File: src/rtl/sr_cmd_arbiter.sv
// Round-robin arbiter sharing one bank of SR flag bits between N_REQ requesters.
// Optional handshake counter output cmd_cnt when SR_ARB_STATS_EN is defined.
module sr_cmd_arbiter #(
    parameter int N_REQ   = 4,
    parameter int N_FLAGS = 8,
    parameter int IDX_W   = 3
) (
    input  logic                   clk,
    input  logic                   rst,
    input  logic [N_REQ-1:0]       req_valid,
    input  logic [N_REQ-1:0]       req_s,
    input  logic [N_REQ-1:0]       req_r,
    input  logic [N_REQ*IDX_W-1:0] req_idx,
    output logic [N_REQ-1:0]       req_ready,
    output logic [N_FLAGS-1:0]     flags,
    output logic                   err,
    output logic [2:0]             err_req,
    output logic [IDX_W-1:0]       err_idx
`ifdef SR_ARB_STATS_EN
    ,
    output logic [15:0]            cmd_cnt
`endif
);

    logic [2:0]         rr_ptr;
    logic [2:0]         gnt_id;
    logic               gnt_any;
    logic               cmd_s;
    logic               cmd_r;
    logic [IDX_W-1:0]   cmd_idx;
    logic               oob;
    logic               bad;
    logic [N_FLAGS-1:0] flags_nxt;

    // Rotating priority search starting at rr_ptr; nothing is granted during reset.
    always_comb begin
        gnt_any = 1'b0;
        gnt_id  = '0;
        for (int i = 0; i < N_REQ; i++) begin
            for (int k = 0; k < N_REQ; k++) begin
                if (!gnt_any && req_valid[k] && (k == (int'(rr_ptr) + i) % N_REQ)) begin
                    gnt_any = 1'b1;
                    gnt_id  = 3'(k);
                end
            end
        end
        if (rst) begin
            gnt_any = 1'b0;
        end
    end

    always_comb begin
        req_ready = '0;
        for (int k = 0; k < N_REQ; k++) begin
            req_ready[k] = gnt_any && (gnt_id == 3'(k));
        end
    end

    always_comb begin
        cmd_s   = 1'b0;
        cmd_r   = 1'b0;
        cmd_idx = '0;
        for (int k = 0; k < N_REQ; k++) begin
            if (gnt_id == 3'(k)) begin
                cmd_s   = req_s[k];
                cmd_r   = req_r[k];
                cmd_idx = req_idx[k*IDX_W +: IDX_W];
            end
        end
    end

    // Out-of-range indices exist only when the index space exceeds the flag bank.
    generate
        if (N_FLAGS < (1 << IDX_W)) begin : g_oob
            localparam logic [IDX_W-1:0] IDX_LIM = IDX_W'(N_FLAGS);
            assign oob = (cmd_idx >= IDX_LIM);
        end else begin : g_no_oob
            assign oob = 1'b0;
        end
    endgenerate

    assign bad = (cmd_s & cmd_r) | oob;

    always_comb begin
        flags_nxt = flags;
        for (int f = 0; f < N_FLAGS; f++) begin
            if (!bad && (cmd_idx == IDX_W'(f))) begin
                if (cmd_s) begin
                    flags_nxt[f] = 1'b1;
                end else if (cmd_r) begin
                    flags_nxt[f] = 1'b0;
                end
            end
        end
    end

    always_ff @(posedge clk) begin
        if (rst) begin
            rr_ptr  <= '0;
            flags   <= '0;
            err     <= 1'b0;
            err_req <= '0;
            err_idx <= '0;
        end else if (gnt_any) begin
            rr_ptr <= 3'((int'(gnt_id) + 1) % N_REQ);
            flags  <= flags_nxt;
            // Only the first error is recorded; later ones leave the capture intact.
            if (bad && !err) begin
                err     <= 1'b1;
                err_req <= gnt_id;
                err_idx <= cmd_idx;
            end
        end
    end

`ifdef SR_ARB_STATS_EN
    always_ff @(posedge clk) begin
        if (rst) begin
            cmd_cnt <= '0;
        end else if (gnt_any) begin
            cmd_cnt <= cmd_cnt + 16'd1;
        end
    end
`endif

endmodule

File: config.mk
export PLATFORM = asap7
export DESIGN_NAME = sr_cmd_arbiter
export DESIGN_NICKNAME = d
export VERILOG_FILES = /design/src/rtl/sr_cmd_arbiter.sv
export SDC_FILE = /design/constraint.sdc
export NUM_CORES = 1
export LEC_CHECK = 0
export ABC_AREA = 0
export BUFFER_PORTS_ARGS = -buffer_cell BUFx2_ASAP7_75t_R
export CAP_MARGIN = 20
export CELL_PAD_IN_SITES_DETAIL_PLACEMENT = 0
export CELL_PAD_IN_SITES_GLOBAL_PLACEMENT = 1
export CORE_UTILIZATION = 30
export CORNER = BC
export CTS_CLUSTER_SIZE = 28
export DETAILED_ROUTE_END_ITERATION = 12
export PLACE_DENSITY_LB_ADDON = 0.1
export SLEW_MARGIN = 30
export SYNTH_ARGS = -nofsm -noshare
export SYNTH_HDL_FRONTEND = slang
export SYNTH_SLANG_ARGS = --single-unit
File: constraint.sdc
# times in ps, capacitances in fF
create_clock -name clk -period 375 [get_ports clk]
set_input_delay 18.75 -clock clk [delete_from_list [all_inputs] [get_ports clk]]
set_output_delay 18.75 -clock clk [all_outputs]
set_load 2 [all_outputs]
* After elaboration in Yosys (flattened, before gate mapping)
Cells that the tools add are included.
** Storage, ports and cells
- Latch bits :: 0
- Bits in read-only memories :: 0
- Logic and storage cells :: 168
- Bits in writable memories :: 0
- Input port bits :: 26
- Bits in registers :: 17
- Memories :: 0
** Cells by class
- Shift-type cells :: 0
- Div/mod/pow operators :: 0
- Multiply operators :: 0
- Equal/unequal tests :: 22
- Add/subtract/negate cells :: 4
- Reductions and logical operators :: 80
- Magnitude comparators :: 0
- Bitwise operators :: 4
- Multiplexer cells :: 46
** Operators by type and width (number)
- $logic_not A32 Y1 :: 4
- $mux W3 :: 18
- $logic_and A1 B1 Y1 :: 44
- $mux W1 :: 28
- $reduce_and A3 Y1 :: 8
- $eq A3 B3 Y1 const A :: 6
- $logic_not A1 Y1 :: 17
- $eq A3 B2 Y1 const B :: 4
- $eq A3 B3 Y1 const B :: 4
- $eq A2 B3 Y1 const A :: 3
- $eq A3 B1 Y1 const B :: 2
- $logic_not A3 Y1 :: 2
- $reduce_or A2 Y1 :: 3
- $add A2 B1 Y2 const B :: 2
- $add A2 B2 Y2 const B :: 2
- $eq A2 B2 Y1 const A :: 2
- $and A1 B1 Y1 const A :: 3
- $eq A1 B2 Y1 const A :: 1
- $reduce_and A2 Y1 :: 1
- $reduce_bool A2 Y1 :: 1
- $and A1 B1 Y1 :: 1

* Longest topological paths before layout
Gate-level depths: netlist (run 1).
- Depth in word-level cells :: 72
- Gate-level depth with buffers :: 11
- Mapped depth without buffers :: 8

* Worst setup path before layout (run 1)
OpenSTA, ideal clock, no wires.
- Path kind :: flip-flop to flip-flop
- From :: reg rr_ptr[1]
- To :: reg flags[4]
- Stages on the path, launching flop included :: 12
- Data arrival time :: 254.7 ps
- Data required time :: 360.0 ps
- Slack :: 105.2 ps
- Buffers on the path :: 3
- Cell sequence :: DFFHQNx1 > BUFx6f > AND3x1 > AOI211x1 > AND3x2 > BUFx6f > AND3x1 > OR4x2 > XOR2x1 > BUFx6f > AND5x1 > OA21x2
** Between the ends
- Longest elaborated chain between the ends :: 72
- Elaborated cells between the ends (all ways) :: 126
** Ends and longest elaborated chain
- start: declaration :: line 25 : logic [2:0] rr_ptr;
- start signal: assignment :: line 105 : rr_ptr <= 3'((int'(gnt_id) + 1) % N_REQ);
- $logic_not A32 Y1 :: line 41 : if (!gnt_any && req_valid[k] && (k == (int'(rr_ptr) + i) % N_REQ)) begin
- $logic_and A1 B1 Y1 :: line 41
- $mux W1 :: line 41
- $logic_not A1 Y1 :: line 41
- $logic_and A1 B1 Y1 (2 in a row) :: line 41
- $mux W1 :: line 41
- $logic_not A1 Y1 :: line 41
- $logic_and A1 B1 Y1 (2 in a row) :: line 41
- (+50 left out)
- $logic_and A1 B1 Y1 (2 in a row) :: line 41
- $mux W3 :: line 41
- $logic_not A3 Y1 :: line 64 : if (gnt_id == 3'(k)) begin
- $mux W1 (4 in a row) :: line 64
- $and A1 B1 Y1 :: line 82 : assign bad = (cmd_s & cmd_r) | oob;
- $logic_not A1 Y1 :: line 87 : if (!bad && (cmd_idx == IDX_W'(f))) begin
- $logic_and A1 B1 Y1 :: line 87
- $reduce_and A3 Y1 (no line)
- end signal: assignment :: line 106 : flags <= flags_nxt;
- end: declaration :: line 15 : output logic [N_FLAGS-1:0] flags,
Several ways; a longest one is shown, not always the timed one.
A chain may end at the register's enable or synchronous reset.

* Final worst setup path (run 1)
Ends and elaborated chain as after synthesis.

==> results of run 1 <==
## cells in the mapped netlist (all sizes together)
| master | n |
|---|---|
| OR4 | 9 |
| XOR2 | 1 |
| AND3 | 24 |
| AND5 | 5 |
| AO21 | 8 |
| OR2 | 6 |
| AO211 | 1 |
| INV | 29 |
| AOI21 | 2 |
| AO32 | 2 |
| BUF | 11 |
| TIELO | 1 |
| XNOR2 | 2 |
| NAND2 | 7 |
| NOR2 | 10 |
| AOI211 | 5 |
| NAND3 | 1 |
| DFFHQN | 16 |
| OR3 | 3 |
| AO221 | 3 |
| AOI221 | 1 |
| AO22 | 1 |
| OR5 | 1 |
| OA21 | 3 |
| AND2 | 6 |
| OA211 | 4 |
| AND4 | 4 |
| AO31 | 4 |
## routing by layer
layer  up-vias  part of all wire, %  GRT usage, %
M1         673                    -             -
M2         823                   39          10.3
M3          85                   47          9.82
M4          23                  8.3          1.54
M5           0                  5.1          2.58
M6           0                    0             0
M7           -                    0             0
## sequential cells by signal, summed over array words and instances, names as in the netlist
register,count
flags,8
err_idx,3
err_req,2
rr_ptr,2
err,1
## critical path: cells and delay by family, from the launching register on
family | cells | cell delay [ps]
flops | 1 | 58
compound gates | 3 | 74
simple gates | 4 | 120
xor+xnor | 1 | 31
## power by group
part           leakage [nW]  switching [mW]  internal [mW]
sequential             2.62         0.00799         0.0785
clock                 0.217          0.0224         0.0173
combinational          11.0          0.0839         0.0639
total                  13.8           0.114          0.160
## worst max path at each step
stage / endpoint / slack, ps / depth (start not counted)
2_1_floorplan: flags[4] / 105 / 11
3_3_place_gp: flags[4] / 82 / 8
3_5_place_dp: flags[4] / 79 / 8
4_1_cts: flags[4] / 81 / 8
5_1_grt: flags[4] / 73 / 8
6_report: flags[4] / 81 / 8
## area by class of cell
type,instances,area (um^2),area share (%)
Timing Repair Buffer,44,3.22,13.6
Inverter,29,1.28,5.42
Sequential cell,16,4.67,19.7
Tie cell,1,0.0437,0.185
Clock buffer,4,0.335,1.42
Multi-Input combinational cell,113,12.5,52.6
Tap cell,58,1.69,7.14
## cells by family after synthesis
logic type,after synthesis
and+or+nand+nor,76
AOI/OAI and AO/OA,34
xor gates and xnor gates,3
DFF,16
other,1
buffers and inverters,40
==> results by group, run 1 <==
Timing
  – # setup viols final: 0
  – Final Max Slew Viols: 0
  – Least-Margin Pin Slew: 62.2 ps
  – Clock Skews: 1.76 ps
  – Fin. Hold Viols: 0
  – Final WS setup: 81.2 ps
  – Tmin final: 294 ps
  – Headroom to the max-slew limit: 80.5%
  – RSZ-0062 raised after global routing: false
  – Final worst-path cycle share: 78.3%
  – Hold Slack: 5.05 ps
  – Total negative slack: 0 ps
  – Fmax: 3.40 GHz

Route
  – Routed wl M4: 34 um
  – Pre-antenna DRT Iters: 2
  – Post-route M2 wirelength: 161 um
  – Routed length on M3: 190 um
  – Routed vias/inst: 6.05
  – DRT antenna net count: 0
  – Post-route DRC: 0
  – WL per Instance: 1.54 um
  – Total Routed Length: 408 um
  – Routed vias: 1604
  – Initial drt markers: 19

Critical path
  – Critical Path, Cell by Cell: AND2x2 -> OA21x2 -> AO221x2 -> AND3x1 -> OR4x2 -> XOR2x1 -> AND5x1 -> OA21x2
  – Crit-path max FO: 13
  – Crit-path max cell delay: 58 ps
  – Worst Path Arrival: 320 ps
  – Most used cell, CP: OA21x2
  – Reg-to-Reg End: flags[4]
  – Startpoint Class: flop
  – Critical path endpoint category: flop
  – Path depth of the worst reg2reg path: 8
  – Flop2flop setup slack: 81 ps
  – Reg-to-Reg Start: rr_ptr[1]
  – Critical path launch point: rr_ptr[1]
  – Crit-path slowest cell: DFFHQNx1
  – Crit path required time: 402 ps
  – Critical path type: flop to flop

Final layout
  – Final Non-Filler Cells: 265
  – Commonest cells after routing, fill and taps aside: BUFx2, INVx1, AND3x1
  – Util after Layout: 37.6%
  – Final nets: 234
  – Share of cells above drive strength 1: 40.1%
  – Area grow syn2layout: 20.8%
  – Most common cell after layout, fill and taps aside: BUFx2
  – Layout filler cell count: 365
  – Final instance area: 23.7 um^2
  – # diodes: 0

Floorplan
  – Core area: 63.0 um^2
  – IO Pins: 45
  – Die width: 10.1 um
  – Total die area: 102 um^2
  – Std cell rows: 29
  – Initial Util: 31.1%
  – Die span in y: 10.1 um

Min path
  – Min-Delay Path Class: input port to flop
  – Hold path cells: 2
  – Worst Hold Launch: rst
  – Hold endpoint: rr_ptr[1]

Synth
  – Post-synthesis compound-gate area fraction: 24.6%
  – Seq cells post-synth: 16
  – Synth top area cells: DFFHQNx1, AND3x1, INVx1
  – Area share of xor/xnor cells in the synthesized design: 2.53%
  – Synthesized area: 19.6 um^2
  – Adder-Cell Fraction of Synth Area: 0%
  – Synthesized Nets: 196
  – Mapped Avg Cell Area: 0.115 um^2
  – Distinct cells, synth: 36
  – Largest family of logic cells by synthesized area: simple AND/OR/NAND/NOR gates
  – Sequential-to-total area share from yosys stat: 23.8%
  – Yosys top cell by area: DFFHQNx1
  – Synth Warn #: 1
  – Gate Count Post-Synth: 170
  – Synth top area share: 23.8%
  – Simple-gate share of the synthesized area: 36.4%

CTS
  – Postcts setup bufs: 0
  – CTS resizes: 0
  – CTS tree: built
  – Max Buffers Root-to-Sink: 2
  – Skew-Pair Late Insertion Delay: 32 ps
  – CTS Buf Count: 3
  – CTS root buffer: BUFx2
  – H-tree Lvls: 1
  – Clk slew on worst S/H paths: 22 ps
  – Sink Count: 16
  – Hold-fix buffers at CTS: 0

Placed design
  – Post-placement setup slack: 79.3 ps
  – Cell Area, Placed: 23.4 um^2
  – GPL Wtd Cong: 0.553
  – Placed Cells incl. Taps: 261
  – I/O Buffers: 43
  – Final HPWL DP: 338 um

GRT
  – Vias in the first global route: 1568
  – Gr ovfl total: 0
  – Tot GR Track Use: 4.96%
  – Largest net degree at the start of global routing: 14
  – Global-route wire length before repair: 663 um

Power and ir drop
  – IR drop worst, VDD: 1.70 mV
  – Power Density: 11600 nW/um^2
  – Pwr Total: 0.274 mW
  – Lkg Pwr: 13.8 nW

Flow run
  – MaxCap Viol Count: 0

Outcome
  – Status: completed
No activity file was read; power rests on OpenSTA's default activity.
==> inputs of run 2 (changes only) <==
- clock period: 375 -> 270 ps (I/O delays scaled with it)
==> run 2 against run 1 <==
Against the previous run: global-route usage increased by 0.17 points; non-clock buffer count grew 23; critical path type unchanged; final cell count rose by 8.7%; die area stayed put; register-to-register slack got worse by 77 ps; maximum frequency up 11%; combinational power is 82% higher.
==> results by group, run 2 (synthesized netlist as in run 1, its figures left out) <==
Floorplan
  – Total die area: 102 um^2 (unchanged)
  – Die width: 10.1 um (unchanged)
  – Core area: 63.0 um^2 (unchanged)
  – Initial Util: 31.1% (unchanged)
  – IO Pins: 45 (unchanged)
  – Std cell rows: 29 (unchanged)
  – Die span in y: 10.1 um (unchanged)

Final layout
  – # diodes: 0 (unchanged)
  – Commonest cells after routing, fill and taps aside: BUFx2, INVx1, AND3x1
  – Share of cells above drive strength 1: 46.5% (+6.4 points)
  – Max reg flops: 8 (unchanged)
  – Final instance area: 26.0 um^2 (+9.9%)
  – Util after Layout: 41.3% (+3.7 points)
  – Most common cell after layout, fill and taps aside: BUFx2
  – Final nets: 258 (+10%)
  – Reg area: 4.68 um^2 (+0.31%)
  – Layout filler cell count: 354 (-3.0%)
  – Multi-input gate area: 12.7 um^2 (+2.1%)
  – Final Non-Filler Cells: 288 (+8.7%)
  – Area grow syn2layout: 32.8%
  – Largest register by flop count: flags
  – Largest regs: flags x8, err_idx x3

Timing
  – RSZ-0062 raised after global routing: false
  – Clock Skews: 1.99 ps (+0.230 ps)
  – Tmin final: 266 ps (-28.2 ps)
  – Final worst-path cycle share: 98.4% (+20 points)
  – Hold Slack: 4.79 ps (-0.269 ps)
  – Final WS setup: 4.45 ps (-76.8 ps)
  – # setup viols final: 0 (unchanged)
  – Final Max Slew Viols: 0 (unchanged)
  – Fin. Hold Viols: 0 (unchanged)
  – Fmax: 3.77 GHz (+11%)
  – Headroom to the max-slew limit: 80.4% (-0.15 points)
  – Total negative slack: 0 ps (unchanged)
  – Least-Margin Pin Slew: 62.7 ps (+0.496 ps)

Placed design
  – I/O Buffers: 43 (unchanged)
  – Post-placement setup slack: -4.32 ps (-83.6 ps)
  – Final HPWL DP: 346 um (+2.3%)
  – Placed Cells incl. Taps: 276 (+5.7%)
  – GPL Wtd Cong: 0.533 (-3.6%)
  – Cell Area, Placed: 24.8 um^2 (+6.4%)

Outcome
  – Status: completed

Min path
  – Min-Delay Path Class: input port to flop
  – Hold endpoint: rr_ptr[0]
  – Worst Hold Launch: rst
  – Hold path cells: 2 (unchanged)

Route
  – Total Routed Length: 438 um (+7.4%)
  – Routed vias/inst: 5.91 (-2.3%)
  – DRT antenna net count: 0 (unchanged)
  – Initial drt markers: 37 (+18)
  – Routed length on M3: 206 um (+8.4%)
  – Routed vias: 1703 (+6.2%)
  – WL per Instance: 1.52 um (-1.2%)
  – Routed wl M4: 28 um (-18%)
  – Post-route DRC: 0 (unchanged)
  – Pre-antenna DRT Iters: 4 (+2)
  – Post-route M2 wirelength: 176 um (+9.3%)

CTS
  – Skew-Pair Late Insertion Delay: 32 ps (about the same)
  – CTS root buffer: BUFx2
  – Sink Count: 16 (unchanged)
  – Clk slew on worst S/H paths: 20 ps (-2 ps)
  – CTS Buf Count: 3 (unchanged)
  – Max Buffers Root-to-Sink: 2 (unchanged)
  – CTS tree: built
  – Hold-fix buffers at CTS: 0 (unchanged)
  – H-tree Lvls: 1 (unchanged)

GRT
  – Tot GR Track Use: 5.12% (+0.17 points)
  – Largest net degree at the start of global routing: 17 (+3)
  – Global-route wire length before repair: 680 um (+2.6%)
  – Gr ovfl total: 0 (unchanged)
  – Vias in the first global route: 1634 (+4.2%)

Critical path
  – Critical path type: flop to flop
  – Startpoint Class: flop
  – Crit-path max FO: 6 (-7)
  – Reg-to-Reg End: flags[4]
  – Worst Path Arrival: 297 ps (-23 ps)
  – Flop2flop setup slack: 4 ps (-77 ps)
  – Path depth of the worst reg2reg path: 9 (+1)
  – Crit-path max cell delay: 51 ps (-6 ps)
  – Crit path required time: 302 ps (-100 ps)
  – Crit-path slowest cell: DFFHQNx2
  – Critical path endpoint category: flop
  – Critical Path, Cell by Cell: AND2x2 -> AO21x1 -> AO221x2 -> AND3x1 -> OR4x2 -> BUFx3 -> XNOR2x2 -> OR5x1 -> OA21x2
  – Reg-to-Reg Start: rr_ptr[1]
  – Worst path bufs/invs: 1 (+1)
  – Top delay family on crit path: simple AND/OR/NAND/NOR gates

Power and ir drop
  – Power Density: 16500 nW/um^2 (+43%)
  – Lkg Pwr: 15.9 nW (+15%)
  – IR drop worst, VDD: 2.46 mV (+45%)
  – Pwr Total: 0.431 mW (+57%)

Flow run
  – MaxCap Viol Count: 0 (unchanged)
run 2: cell count changes in the layout (fill, tap and decap cells not counted):
| cell | previous run | this run |
|---|---|---|
| BUFx4f | 1 | 0 |
| DFFHQNx2 | 0 | 1 |
| OR4x1 | 7 | 6 |
| AND3x4 | 0 | 1 |
| OR4x2 | 2 | 3 |
| DFFHQNx1 | 16 | 15 |
| BUFx6f | 0 | 3 |
| BUFx3 | 1 | 21 |
| AO221x1 | 2 | 3 |
| AND3x2 | 1 | 0 |
run 2: how the worst max path moves through the flow:
stage               slack [ps]  startpoint  depth (start not counted)  endpoint
floorplan                  0.2   rr_ptr[1]                         11  flags[4]
global placement            -2   rr_ptr[1]                          9  flags[4]
detailed placement          -4   rr_ptr[1]                          9  flags[4]
CTS                        0.4   rr_ptr[1]                          9  flags[4]
global route               0.1   rr_ptr[1]                         10  flags[4]
finish                       4   rr_ptr[1]                          9  flags[4]
run 2: worst reg2reg max path, stage by stage, from the launching register on:
cell and delay, ps:
DFFHQNx2 51, AND2x2 20, AO21x1 21, AO221x2 34
AND3x1 17, OR4x2 38, BUFx3 18, XNOR2x2 22
OR5x1 30, OA21x2 14
run 2: power breakdown:
group | total, mW | switching [mW] | internal, mW
Combinational | 0.269 | 0.133 | 0.136
Sequential | 0.119 | 0.00911 | 0.109
Clock | 0.0428 | 0.0276 | 0.0152
Total | 0.431 | 0.170 | 0.261
run 2: cell type report:
type                       instances  area share, %
multi-input combinational        114           48.8
timing repair buffer              67           20.8
sequential                        16           18.0
tap                               58           6.49
inverter                          29           4.93
clock buffer                       3          0.840
tie                                1          0.168
run 2: routing by layer:
metal  vias up  global-route usage [%]  part of all wire [%]
M4          26                    1.66                   6.4
M1         724                       -                     -
M3          79                    10.1                    47
M2         874                    10.6                    40
M5           0                    2.75                   5.9
M7           -                       0                     0
M6           0                       0                     0
run 2: timing repair:
| item | 4_1_cts | 5_1_grt |
|---|---|---|
| resized for setup | 1 | 2 |
| pin swaps | 0 | 5 |
| setup endpoints to repair | 6 | 12 |
| setup buffers | 1 | 7 |
| cloned | 0 | 1 |
==> inputs of run 3 (changes only) <==
- CELL_PAD_IN_SITES_GLOBAL_PLACEMENT: 1 -> 2
- CORE_UTILIZATION: 30 -> 29
==> run 3 against run 2 <==
Against the previous run: first-iteration DRC count is 14% lower; combinational power is essentially flat; register-to-register slack barely moved; setup slack better by 0.48 ps; sequential power about the same; wire length rose by 4.3%; hold slack got worse by 2.1 ps.
==> results by group, run 3 (synthesized netlist as in run 1, its figures left out) <==
CTS
  – Clk slew on worst S/H paths: 22 ps (+2 ps)
  – Skew-Pair Late Insertion Delay: 33 ps (about the same)
  – Sink Count: 16 (unchanged)
  – CTS Buf Count: 3 (unchanged)
  – Max Buffers Root-to-Sink: 2 (unchanged)
  – CTS root buffer: BUFx2
  – H-tree Lvls: 1 (unchanged)
  – CTS tree: built

Min path
  – Min-Delay Path Class: input port to flop

Timing
  – Final worst-path cycle share: 98.2% (-0.18 points)
  – Total negative slack: 0 ps (unchanged)
  – Hold Slack: 2.66 ps (-2.12 ps)
  – Least-Margin Pin Slew: 51.5 ps (-11.3 ps)
  – Fmax: 3.77 GHz (+0.18%)
  – Final WS setup: 4.93 ps (+0.484 ps)
  – # setup viols final: 0 (unchanged)
  – Headroom to the max-slew limit: 83.9% (+3.5 points)
  – Final Max Slew Viols: 0 (unchanged)
  – Tmin final: 265 ps (-0.484 ps)
  – Fin. Hold Viols: 0 (unchanged)
  – RSZ-0062 raised after global routing: false
  – Clock Skews: 1.62 ps (-0.367 ps)

Critical path
  – Crit-path max FO: 12 (+6)
  – Flop2flop setup slack: 5 ps (about the same)
  – Reg-to-Reg End: flags[3]
  – Critical path endpoint category: flop
  – CP Capture Point: flags[3]
  – Startpoint Class: flop
  – Path depth of the worst reg2reg path: 8 (-1)
  – Crit path required time: 305 ps (+3 ps)
  – Critical path launch point: rr_ptr[1]
  – Worst Path Arrival: 300 ps (+3 ps)
  – Critical path type: flop to flop
  – Reg-to-Reg Start: rr_ptr[1]

Route
  – Routed vias: 1745 (+2.5%)
  – Routed vias/inst: 6.02 (+1.8%)
  – Post-route M2 wirelength: 167 um (-5.1%)
  – WL per Instance: 1.58 um (+3.6%)
  – Post-route DRC: 0 (unchanged)
  – Initial drt markers: 32 (-14%)
  – Routed length on M3: 219 um (+6.3%)
  – Total Routed Length: 457 um (+4.3%)
  – Routed wl M4: 43 um (+54%)
  – Pre-antenna DRT Iters: 3 (-1)
  – DRT antenna net count: 0 (unchanged)

Final layout
  – Largest regs: flags x8, err_idx x3
  – Largest register by flop count: flags
  – Commonest cells after routing, fill and taps aside: BUFx2, INVx1, AND3x1
  – Most common cell after layout, fill and taps aside: BUFx2
  – Max reg flops: 8 (unchanged)
  – # diodes: 0 (unchanged)
  – Share of cells above drive strength 1: 47.0% (+0.43 points)
  – Final instance area: 26.1 um^2 (+0.22%)
  – Area grow syn2layout: 33.1%
  – Layout filler cell count: 396 (+12%)
  – Final nets: 257 (-0.39%)

Floorplan
  – Initial Util: 29.7% (-1.4 points)
  – IO Pins: 45 (unchanged)
  – Die span in y: 10.2 um (+1.4%)
  – Total die area: 105 um^2 (+2.8%)
  – Die width: 10.2 um (+1.4%)
  – Core area: 66.0 um^2 (+4.8%)
  – Std cell rows: 30 (+3.4%)

Placed design
  – Final HPWL DP: 359 um (+3.8%)
  – Post-placement setup slack: -8.10 ps (-3.78 ps)
  – Cell Area, Placed: 24.7 um^2 (-0.70%)
  – GPL Wtd Cong: 0.518 (-2.9%)
  – I/O Buffers: 43 (unchanged)

GRT
  – Vias in the first global route: 1746 (+6.9%)
  – Largest net degree at the start of global routing: 17 (unchanged)
  – Tot GR Track Use: 5.39% (+0.27 points)
  – Gr ovfl total: 0 (unchanged)
  – Global-route wire length before repair: 725 um (+6.6%)

Power and ir drop
  – Power Density: 16900 nW/um^2 (+2.0%)
  – Lkg Pwr: 15.9 nW (about the same)
  – Pwr Total: 0.440 mW (+2.2%)
  – IR drop worst, VDD: 3.22 mV (+31%)

Flow run
  – MaxCap Viol Count: 0 (unchanged)

Outcome
  – Status: completed
[run 3: layer usage]
metal	global-route usage (%)	share of wire, %
M4	2.16	9.4
M6	0	0
M5	2.71	5.7
M7	0	0
M3	10.8	48
M2	10.7	37
[run 3: metrics by stage]
stage | utilization, % | cells
finish | 39.5 | 290
CTS | 38.1 | 282
detailed placement | 37.4 | 276
global placement | 37.4 | 276
floorplan | - | 170
global route | 39.5 | 290
[run 3: worst min-delay path by stage]
stage,start,to,slack [ps],cells after the start
final,rst,rr_ptr[1],3,2
after global routing,rst,rr_ptr[1],3,2
after CTS,rst,rr_ptr[0],3,2
after detailed placement,rst,rr_ptr[1],39,2
after global placement,rst,rr_ptr[1],39,2
after floorplan,rst,err,27,2
[run 3: timing repair]
action / CTS / global route
setup buffers: 2 / 7
resized for setup: 1 / 2
pin swaps: 0 / 2
endpoints found under the setup margin: 12 / 13
gates cloned: 0 / 1
hold buffers: 0 / 0
[run 3: cell type report]
cell class              count  area (um^2)  area share [%]
clock buffers               4        0.335            1.28
inverters                  29         1.28            4.92
multi-input cells         114         12.7            48.8
flip-flops and latches     16         4.69            18.0
well taps                  60         1.75            6.70
tie cells                   1       0.0437           0.168
repair buffers             66         5.26            20.2
[run 3: worst max-delay path, stage by stage (launching register included)]
cell and delay, ps:
DFFHQNx2 54, BUFx3 19, OR4x1 27, AND3x2 25, AND3x1 17, OR4x1 44
OR2x2 29, OR4x1 28, AO21x2 18
[run 3: power breakdown]
| group | switching (mW) | total (mW) | leakage [nW] | internal [mW] |
|---|---|---|---|---|
| Combinational | 0.135 | 0.266 | 13.0 | 0.131 |
| Clock | 0.0308 | 0.0548 | 0.217 | 0.0240 |
| Sequential | 0.0104 | 0.120 | 2.70 | 0.110 |
